==> src/rtl/itcm_ctrl_pkg.sv <==
// itcm_ctrl_pkg: ITCM geometry shared by the fetch-side controller and its interface
package itcm_ctrl_pkg;
  localparam int ITCM_RAM_AW = 12;
  localparam int ITCM_RAM_DW = 32;
  localparam int INSTR_SIZE = ITCM_RAM_DW;
endpackage

==> src/rtl/itcm_ctrl_if.sv <==
// itcm_ctrl_if: IFU fetch command/response channel between the fetch bridge and the ITCM
interface itcm_ctrl_if
  import itcm_ctrl_pkg::*;
#(
  parameter int AW = ITCM_RAM_AW,
  parameter int DW = ITCM_RAM_DW
);
  logic          itcm_cmd_valid;
  logic          itcm_cmd_ready;
  logic [AW-1:0] itcm_cmd_addr;
  logic          itcm_rsp_valid;
  logic          itcm_rsp_ready;
  logic [DW-1:0] itcm_rsp_rdata;
  modport master (
    output itcm_cmd_valid, itcm_cmd_addr, itcm_rsp_ready,
    input  itcm_cmd_ready, itcm_rsp_valid, itcm_rsp_rdata
  );
  modport slave (
    input  itcm_cmd_valid, itcm_cmd_addr, itcm_rsp_ready,
    output itcm_cmd_ready, itcm_rsp_valid, itcm_rsp_rdata
  );
endinterface

==> src/rtl/itcm_rsp_hold.sv <==
// itcm_rsp_hold: single-entry valid/data holding register with load and clear
module itcm_rsp_hold #(
  parameter int DW = 32
) (
  input  logic          clk,
  input  logic          rst,
  input  logic          load,
  input  logic          clear,
  input  logic [DW-1:0] din,
  output logic          vld,
  output logic [DW-1:0] data
);
  always_ff @(posedge clk) begin
    if (rst) begin
      vld  <= 1'b0;
      data <= '0;
    end else if (load) begin
      vld  <= 1'b1;
      data <= din;
    end else if (clear) begin
      vld  <= 1'b0;
    end
  end
endmodule

==> src/rtl/itcm_ctrl.sv <==
// itcm_ctrl: read-only ITCM responder; 1-cycle SRAM read with a one-entry backpressure buffer
module itcm_ctrl
  import itcm_ctrl_pkg::*;
#(
  parameter int AW = ITCM_RAM_AW,
  parameter int DW = ITCM_RAM_DW
) (
  input  logic          clk,
  input  logic          rst,
  itcm_ctrl_if.slave    bus,
  output logic          ram_cs,
  output logic          ram_we,
  output logic [AW-1:0] ram_addr,
  input  logic [DW-1:0] ram_dout
);
  logic          s1_vld;
  logic          hold_vld;
  logic [DW-1:0] hold_data;
  logic          accept;
  logic          pop;
  // rst gate keeps the SRAM idle while reset is held
  assign bus.itcm_cmd_ready = ~rst & ~hold_vld & (~s1_vld | bus.itcm_rsp_ready);
  assign accept = bus.itcm_cmd_valid & bus.itcm_cmd_ready;
  assign pop = bus.itcm_rsp_valid & bus.itcm_rsp_ready;
  assign ram_cs = accept;
  assign ram_we = 1'b0;
  assign ram_addr = bus.itcm_cmd_addr;
  assign bus.itcm_rsp_valid = hold_vld | s1_vld;
  assign bus.itcm_rsp_rdata = hold_vld ? hold_data : ram_dout;
  always_ff @(posedge clk) begin
    if (rst) s1_vld <= 1'b0;
    else s1_vld <= accept;
  end
  itcm_rsp_hold #(.DW(DW)) u_hold (
    .clk  (clk),
    .rst  (rst),
    .load (s1_vld & ~pop),
    .clear(hold_vld & pop),
    .din  (ram_dout),
    .vld  (hold_vld),
    .data (hold_data)
  );
endmodule
==> src/flat_wrapper.sv <==
// flat-port wrapper written by rule: the top's interface ports become plain ports
module itcm_ctrl_flat import itcm_ctrl_pkg::*;
#(
  parameter int AW = ITCM_RAM_AW,
  parameter int DW = ITCM_RAM_DW
)
  (clk, rst, ram_cs, ram_we, ram_addr, ram_dout, bus_itcm_cmd_valid, bus_itcm_cmd_addr, bus_itcm_rsp_ready, bus_itcm_cmd_ready, bus_itcm_rsp_valid, bus_itcm_rsp_rdata);
  itcm_ctrl_if #(.AW(AW), .DW(DW)) bus_i ();
  input  logic clk;
  input  logic rst;
  output logic ram_cs;
  output logic ram_we;
  output logic [AW-1:0] ram_addr;
  input  logic [DW-1:0] ram_dout;
  input wire logic [$bits(bus_i.itcm_cmd_valid)-1:0] bus_itcm_cmd_valid;
  input wire logic [$bits(bus_i.itcm_cmd_addr)-1:0] bus_itcm_cmd_addr;
  input wire logic [$bits(bus_i.itcm_rsp_ready)-1:0] bus_itcm_rsp_ready;
  output wire logic [$bits(bus_i.itcm_cmd_ready)-1:0] bus_itcm_cmd_ready;
  output wire logic [$bits(bus_i.itcm_rsp_valid)-1:0] bus_itcm_rsp_valid;
  output wire logic [$bits(bus_i.itcm_rsp_rdata)-1:0] bus_itcm_rsp_rdata;
  assign bus_i.itcm_cmd_valid = bus_itcm_cmd_valid;
  assign bus_i.itcm_cmd_addr = bus_itcm_cmd_addr;
  assign bus_i.itcm_rsp_ready = bus_itcm_rsp_ready;
  assign bus_itcm_cmd_ready = bus_i.itcm_cmd_ready;
  assign bus_itcm_rsp_valid = bus_i.itcm_rsp_valid;
  assign bus_itcm_rsp_rdata = bus_i.itcm_rsp_rdata;
  itcm_ctrl #(.AW(AW), .DW(DW)) u_core (.clk(clk), .rst(rst), .bus(bus_i), .ram_cs(ram_cs), .ram_we(ram_we), .ram_addr(ram_addr), .ram_dout(ram_dout));
endmodule
==> config.mk <==
export PLATFORM = ihp-sg13g2
export DESIGN_NAME = itcm_ctrl_flat
export DESIGN_NICKNAME = d
export VERILOG_FILES = /design/src/rtl/itcm_ctrl_pkg.sv /design/src/rtl/itcm_ctrl_if.sv /design/src/rtl/itcm_rsp_hold.sv /design/src/rtl/itcm_ctrl.sv /design/src/flat_wrapper.sv
export SDC_FILE = /design/constraint.sdc
export NUM_CORES = 1
export LEC_CHECK = 0
export ABC_AREA = 1
export BUFFER_PORTS_ARGS = -buffer_cell sg13g2_buf_2
export CAP_MARGIN = 0
export CORE_ASPECT_RATIO = 0.8
export CORE_MARGIN = 18
export CORE_UTILIZATION = 25
export CTS_CLUSTER_SIZE = 8
export DETAILED_ROUTE_END_ITERATION = 16
export PLACE_DENSITY = 0.53
export SETUP_SLACK_MARGIN = 0.15
export SYNTH_ARGS = -nofsm -noshare
export SYNTH_HDL_FRONTEND = slang
export SYNTH_SLANG_ARGS = --single-unit
==> constraint.sdc <==
create_clock -name clk -period 2.2 [get_ports clk]
set_input_delay 0.22 -clock clk [delete_from_list [all_inputs] [get_ports clk]]
set_output_delay 0.22 -clock clk [all_outputs]
set_load 0.05 [all_outputs]
==> insert_results.sql, run 1 <==
INSERT INTO impl_metrics (metric_group, metric, value, unit) VALUES
('run_status', 'run_status', 'finished clean', ''),
('sta', 'fin_skew', '1.05', 'ps'),
('yosys', 'synth-seq-cells', '34', ''),
('sta', 'final.min_clock_period', '1450', 'ps'),
('yosys', 'synth_top_cell_area_share', '41.8', '%'),
('sta', 'maxSlewViolCount', '0', ''),
('yosys', 'post_synth.cell_area_avg', '11.9', 'µm²'),
('cts', 'clock_tree_from_tritoncts', 'done', ''),
('critical_path', 'path_max_fanout', '8', ''),
('floorplan', 'die_w', '177', 'µm'),
('drt', 'totalWireLength', '8020', 'µm'),
('yosys', 'post-synth-top-area-cell', 'dfrbpq_1', ''),
('drt', 'drt_iter0_drc', '79', ''),
('cts', 'numClockSinks', '34', ''),
('critical_path', 'critical_path.endpoint_type', 'output port', ''),
('finish', 'final_net_count', '490', ''),
('yosys', 'postSynth.topFlopCell', 'dfrbpq_1', ''),
('pwr', 'cellPowerDensity', '325', 'nW/µm²'),
('global_routing', 'grt_pass1_vias', '2166', ''),
('sta', 'fanout_violations', '0', ''),
('global_routing', 'antenna_found_initial', '0', ''),
('cts', 'cts-hold-fix-buffers', '0', ''),
('critical_path', 'worst-setup-path-type', 'flop to output port', ''),
('critical_path', 'data_arrival_time_of_the_critical_path', '1230', 'ps'),
('cts', 'cts.repair_timing.setup_buffer_count', '0', ''),
('min_path', 'hold_path.class', 'input pin to flop', ''),
('cts', 'ctsHtreeMaxLevel', '3', ''),
('finish', 'syn2layout_area_growth', '24.7', '%'),
('drt', 'num_vias', '1984', ''),
('floorplan', 'placeableCoreArea', '15400', 'µm²'),
('drt', 'postRouteAntennaNets', '0', ''),
('critical_path', 'timing.critical_path.required', '1980', 'ps'),
('drt', 'avgRoutedWirePerCell', '18.0', 'µm'),
('sta', 'timing.hold.ws', '188', 'ps'),
('place', 'post-dp-hpwl', '6490', 'µm'),
('place', 'port_buffers', '70', ''),
('sta', 'hold_viol', '0', ''),
('drt', 'firstDrtPassIters', '4', ''),
('sta', 'post_route_clock_period_utilization', '66.1', '%'),
('floorplan', 'dieHeight', '149', 'µm'),
('flow_run', 'cap_viol_max_count', '0', ''),
('place', 'gp_routability_congestion', '0.499', ''),
('floorplan', 'initial_core_util', '25.8', '%'),
('floorplan', 'boundaryPins', '96', ''),
('yosys', 'netlist_area', '3980', 'µm²'),
('floorplan', 'n_tap_cell', '0', ''),
('cts', 'cts_made_buffers', '9', ''),
('sta', 'timing_worst_slew_pin_value', '211', 'ps'),
('cts', 'clk-insertion-delay-late', '170', 'ps'),
('critical_path', 'worst_path_max_delay_cell', 'dfrbpq_1', ''),
('pwr', 'irDropWorstVdd', '4.14', 'mV'),
('critical_path', 'timing.critical_path.buf_inv', '4', ''),
('sta', 'final-setup-viol-count', '0', ''),
('floorplan', 'dieArea', '26400', 'µm²'),
('global_routing', 'grt_max_degree', '9', ''),
('cts', 'clock-root-buffer', 'buf_8', ''),
('yosys', 'post_synthesis_sequential_area_ratio', '41.8', '%'),
('critical_path', 'critical_path.cell_chain', 'buf_1, buf_1, buf_1, nand2_1, o21ai_1, buf_2', ''),
('finish', 'antenna-diode-count', '0', ''),
('critical_path', 'critical_path.startpoint_type', 'flop', ''),
('critical_path', 'max_stage_delay', '230', 'ps'),
('pwr', 'leakage_power_figure', '0.661', 'µW'),
('finish', 'fillerInstances', '1101', ''),
('sta', 'finalSetupTns', '0', 'ps'),
('sta', 'max_clock_freq', '0.687', 'GHz'),
('yosys', 'yosysWarningCount', '1', ''),
('critical_path', 'crit_top_cell', 'buf_1', ''),
('yosys', 'synth.lib_cells_used.distinct', '18', ''),
('sta', 'timing.max_slew.rel_slack', '91.6', '%'),
('global_routing', 'overflow', '0', ''),
('yosys', 'netlist_top_cells_count', 'nand2_1 (118), inv_1 (67), dfrbpq_1 (34), nor2b_1 (34), o21ai_1 (32)', ''),
('floorplan', 'std_cell_rows', '29', ''),
('sta', 'rsz_0062_raised_after_global_routing', 'no', ''),
('cts', 'clk_transition_reported_paths', '30', 'ps'),
('yosys', 'yosysMostFrequentCell', 'nand2_1', ''),
('drt', 'detail_route.vias_per_cell', '4.45', ''),
('global_routing', 'grt_first_pass_wirelength', '12900', 'µm'),
('drt', 'drc', '0', ''),
('critical_path', 'cp_top_family', 'buffers and inverters', ''),
('yosys', 'syn-instance-count', '334', ''),
('cts', 'cts_resized', '0', ''),
('cts', 'maximum_buffer_depth_of_the_clock_tree', '2', ''),
('finish', 'drive_gt1_share', '21.1', '%'),
('global_routing', 'grt_usage', '4.32', '%'),
('yosys', 'synth.top_cells.by_area', 'dfrbpq_1 (42%), nand2_1 (22%), inv_1 (9.2%)', '');
[placed cells by master, fill, tap and decap left out]
cell,instances
dfrbpq_1,34
nor2_2,1
nor3_1,1
nand2_1,118
inv_4,1
nand2_2,11
buf_2,70
buf_1,23
inv_2,2
nor2_1,1
buf_8,9
tiehi,34
o21ai_1,32
tielo,1
inv_1,73
nand3_1,1
nor2b_1,34
[registers in the layout (all words and copies together) (netlist names)]
| register | flops |
|---|---|
| u_core.s1_vld | 1 |
| u_core.u_hold.data | 32 |
| u_core.u_hold.vld | 1 |
[through the flow]
step	std cells	util, %	setup WS, ps	power [µW]	cell area (µm²)
floorplan	367	-	1150	1080	4220
detailed placement	431	30.6	908	1130	4720
global placement	431	30.6	924	1130	4720
CTS	446	32.2	698	1630	4970
finish	446	32.2	745	1610	4970
global route	446	32.2	571	1680	4970
[cell type report]
type	instances	area [µm²]	share of cell area, %
sequential	34	1670	33.5
tie	35	254	5.11
multi-input combinational	199	1610	32.4
clock inverter	6	32.7	0.657
clock buffer	9	212	4.27
inverter	70	390	7.85
timing repair buffer	93	802	16.1
[where the power goes]
part / internal [µW] / switching [µW]
registers: 877 / 10.5
clock network: 308 / 185
logic: 76.1 / 155
[cells by family (layout without fill, tap and decap cells)]
| kind of cell | after synthesis | after routing | synth area share [%] |
|---|---|---|---|
| buffers and inverters | 99 | 178 | 17.4 |
| DFF | 34 | 34 | 41.8 |
| other | 2 | 35 | 0.364 |
| AOI/OAI and AO/OA | 32 | 32 | 7.29 |
| and+or+nand+nor | 167 | 167 | 33.2 |
[worst reg2reg max path: stages, from the launching register on]
cell and delay, ps:
dfrbpq_1 230, nand2_2 120, buf_1 160, buf_1 180, buf_1 180, nand2_1 60, nand2_1 50, nor2b_1 60
[routing by layer]
metal	wire length (µm)	global-route usage (%)	up-vias	share of wire, %
Metal5	20	0	-	0.25
Metal4	59	0.0174	2	0.74
Metal3	3630	7.52	12	45
Metal2	4300	10.0	814	54
Metal1	-	-	1156	-
[path summary, 6_finish.rpt]
path,slack (ps),start,cells past startpoint,end
setup / recovery,750,u_core.u_hold.vld,6,bus_itcm_rsp_rdata[9]
hold reg to reg,340,u_core.u_hold.data[14],4,u_core.u_hold.data[14]
setup reg to reg,1040,u_core.s1_vld,7,u_core.u_hold.data[18]
hold / removal,190,rst,2,u_core.u_hold.vld
Note: power is estimated with default switching activity, not from simulation.
==> inputs of run 2 (changes only) <==
Settings changed: ABC_AREA 1 to 0, PLACE_DENSITY 0.53 to 0.54.
Clock period 2.2 ns to 1.24 ns, I/O delays scaled along.
==> run 2 against run 1 <==
Worst setup slack got worse by 530 ps. First-iteration DRC count fell by 66%. Critical path depth fell by 2. Via count fell by 23%. Combinational power rose by 90%. Sequential power rose by 74%. Utilization fell by 0.15 points. Non-clock buffer count rose by 1. Clock power rose by 77%. Final cell count fell by 30%. Critical endpoint is now bus_itcm_rsp_rdata[6]. Highest routed layer is now Metal3.
==> insert_results.sql, run 2 <==
INSERT INTO impl_metrics (metric_group, metric, value, unit) VALUES
('finish', 'layout.area.seq', '1670', 'µm²'),
('cts', 'clk_transition_reported_paths', '30', 'ps'),
('place', 'post-dp-hpwl', '5750', 'µm'),
('drt', 'detail_route.vias_per_cell', '4.87', ''),
('run_status', 'run_status', 'finished clean', ''),
('drt', 'num_vias', '1528', ''),
('critical_path', 'cp_top_family', 'buffers and inverters', ''),
('global_routing', 'grt_max_degree', '9', ''),
('floorplan', 'placeableCoreArea', '15400', 'µm²'),
('global_routing', 'grt_usage', '3.94', '%'),
('floorplan', 'boundaryPins', '96', ''),
('critical_path', 'path_max_fanout', '8', ''),
('finish', 'final_net_count', '358', ''),
('yosys', 'synth_top_cell_area_share', '42.1', '%'),
('finish', 'fillerInstances', '1026', ''),
('critical_path', 'critical_path.startpoint_type', 'flop', ''),
('sta', 'max_clock_freq', '0.979', 'GHz'),
('cts', 'cts_made_buffers', '9', ''),
('global_routing', 'grt_pass1_vias', '1761', ''),
('sta', 'final-setup-viol-count', '0', ''),
('sta', 'timing.max_slew.rel_slack', '90.1', '%'),
('drt', 'firstDrtPassIters', '4', ''),
('drt', 'drc', '0', ''),
('yosys', 'synth.lib_cells_used.distinct', '18', ''),
('sta', 'final.min_clock_period', '1020', 'ps'),
('critical_path', 'worst_path_max_delay_cell', 'dfrbpq_2', ''),
('flow_run', 'cap_viol_max_count', '0', ''),
('floorplan', 'dieArea', '26200', 'µm²'),
('critical_path', 'timing.critical_path.buf_inv', '3', ''),
('yosys', 'yosysMostFrequentCell', 'nor2b_1', ''),
('pwr', 'cellPowerDensity', '580', 'nW/µm²'),
('floorplan', 'die_w', '177', 'µm'),
('drt', 'totalWireLength', '7270', 'µm'),
('floorplan', 'n_tap_cell', '0', ''),
('yosys', 'syn-instance-count', '201', ''),
('critical_path', 'timing.critical_path.required', '1120', 'ps'),
('global_routing', 'grt_first_pass_wirelength', '11200', 'µm'),
('yosys', 'yosys.area_share.simple', '16.5', '%'),
('finish', 'drive_gt1_share', '30.6', '%'),
('finish', 'multiInputGateArea', '1830', 'µm²'),
('yosys', 'post_synthesis_sequential_area_ratio', '42.1', '%'),
('yosys', 'netlist_area', '3960', 'µm²'),
('sta', 'maxSlewViolCount', '0', ''),
('min_path', 'hold_path.class', 'input pin to flop', ''),
('finish', 'mostFrequentLayoutCells', 'nor2b_1 (64), buf_2 (63), mux2_1 (59)', ''),
('critical_path', 'critical_path.endpoint_type', 'output port', ''),
('cts', 'clock_tree_from_tritoncts', 'done', ''),
('sta', 'hold_viol', '0', ''),
('yosys', 'compound_gate_fraction_of_synth_area', '0', '%'),
('global_routing', 'antenna_found_initial', '0', ''),
('sta', 'rsz_0062_raised_after_global_routing', 'no', ''),
('cts', 'clk-insertion-delay-late', '170', 'ps'),
('cts', 'clock-root-buffer', 'buf_8', ''),
('yosys', 'postSynth.topFlopCell', 'dfrbpq_1', ''),
('sta', 'fanout_violations', '0', ''),
('cts', 'maximum_buffer_depth_of_the_clock_tree', '2', ''),
('yosys', 'synth-seq-cells', '34', ''),
('finish', 'largest_reg_flops', '32', ''),
('yosys', 'post_synth.cell_area_avg', '19.7', 'µm²'),
('pwr', 'irDropWorstVdd', '2.48', 'mV'),
('yosys', 'mux_share_of_post_synthesis_cell_area', '29.6', '%'),
('yosys', 'yosysWarningCount', '1', ''),
('critical_path', 'max_stage_delay', '210', 'ps'),
('yosys', 'post-synth-top-area-cell', 'dfrbpq_1', ''),
('finish', 'layout_top_registers', 'u_core.u_hold.data (32), u_core.s1_vld (1), u_core.u_hold.vld (1)', ''),
('sta', 'timing_worst_slew_pin_value', '249', 'ps'),
('floorplan', 'std_cell_rows', '29', ''),
('yosys', 'synth.top_cells.by_area', 'dfrbpq_1 (42%), mux2_1 (27%), nor2b_1 (15%)', ''),
('cts', 'ctsHtreeMaxLevel', '3', ''),
('pwr', 'leakage_power_figure', '0.679', 'µW'),
('finish', 'antenna-diode-count', '0', ''),
('cts', 'numClockSinks', '34', ''),
('place', 'port_buffers', '70', ''),
('critical_path', 'worst-setup-path-type', 'flop to output port', ''),
('sta', 'fin_skew', '2.18', 'ps'),
('sta', 'post_route_clock_period_utilization', '82.3', '%'),
('place', 'gp_routability_congestion', '0.506', ''),
('yosys', 'main_combinational_cell_family_by_area_after_synthesis', 'multiplexers', ''),
('sta', 'finalSetupTns', '0', 'ps'),
('drt', 'postRouteAntennaNets', '0', ''),
('global_routing', 'overflow', '0', ''),
('yosys', 'netlist_top_cells_count', 'nor2b_1 (64), mux2_1 (59), dfrbpq_1 (34)', ''),
('yosys', 'yosys.area_share.xor_xnor', '0', '%'),
('finish', 'final_common_cell', 'nor2b_1', ''),
('finish', 'syn2layout_area_growth', '24.6', '%'),
('floorplan', 'dieHeight', '149', 'µm'),
('drt', 'avgRoutedWirePerCell', '23.1', 'µm'),
('finish', 'top_register_by_number_of_flip_flops', 'u_core.u_hold.data', ''),
('critical_path', 'critical_path.cell_chain', 'buf_8, buf_4, mux2_1, buf_2', ''),
('finish', 'final_core_utilization', '32.1', '%'),
('drt', 'drt_iter0_drc', '27', ''),
('floorplan', 'initial_core_util', '25.7', '%'),
('critical_path', 'data_arrival_time_of_the_critical_path', '900', 'ps'),
('cts', 'cts-hold-fix-buffers', '0', '');
==> run 2: cell types whose count changed after synthesis, sizes merged <==
cell | previous run | this run
o21ai | 32 | 0
inv | 70 | 1
mux2 | 0 | 64
nand3 | 1 | 0
or2 | 0 | 1
nor2 | 2 | 1
nor4 | 0 | 2
nor2b | 34 | 65
and2 | 0 | 1
nand2 | 129 | 0
==> run 2: cell type report <==
type,instances,area share [%]
Tie cell,35,5.15
Clock buffer,9,4.31
Sequential cell,34,33.8
Timing Repair Buffer,94,18.7
Inverter,1,0.110
Clock inverter,6,0.663
Multi-Input combinational cell,135,37.2
==> run 2: per-stage QoR <==
step           hold slack [ps]  instances  worst slack, ps  cell area [µm²]  power, µW
2_1_floorplan              236        234              209             4210       1930
3_3_place_gp               248        297              231             4590       1990
3_5_place_dp               248        297              203             4590       1990
4_1_cts                    142        313              164             4870       2880
5_1_grt                    154        314              153             4930       2970
6_report                   147        314              219             4930       2860
==> run 2: kinds of logic (layout without fill, tap and decap cells) <==
| kind of cell | after synthesis | after routing |
|---|---|---|
| simple gates | 71 | 71 |
| mux | 64 | 64 |
| flops | 34 | 34 |
| buf+inv | 30 | 110 |
| other cells | 2 | 35 |
==> run 2: final timing paths <==
check / from / to / slack (ps) / depth (start not counted)
worst min register to register: u_core.u_hold.data[11] / u_core.u_hold.data[11] / 380 / 2
worst min-delay path: bus_itcm_cmd_valid / u_core.s1_vld / 150 / 3
worst max-delay path: u_core.u_hold.vld / bus_itcm_rsp_rdata[6] / 220 / 4
worst max register to register: u_core.s1_vld / u_core.u_hold.data[17] / 290 / 4
==> run 2: layer usage <==
layer / track usage [%] / wire [µm]
Metal4: 0 / 0
Metal5: 0 / 0
Metal2: 8.70 / 3620
Metal3: 7.20 / 3650
==> run 2: where the power goes <==
| part | internal, µW | switching [µW] |
|---|---|---|
| combinational | 200 | 240 |
| sequential | 1530 | 11.7 |
| clock | 546 | 326 |
==> run 2: what timing repair did <==
| item | CTS | global route |
|---|---|---|
| setup buffers | 1 | 1 |
| pin swaps | 0 | 0 |
| resized for setup | 6 | 9 |
| endpoints found under the setup margin | 26 | 13 |
==> run 2: worst reg2reg max path: stages, from the launching register on <==
cell,delay [ps]
dfrbpq_1,180
nor2b_2,130
buf_1,100
buf_1,200
mux2_2,220
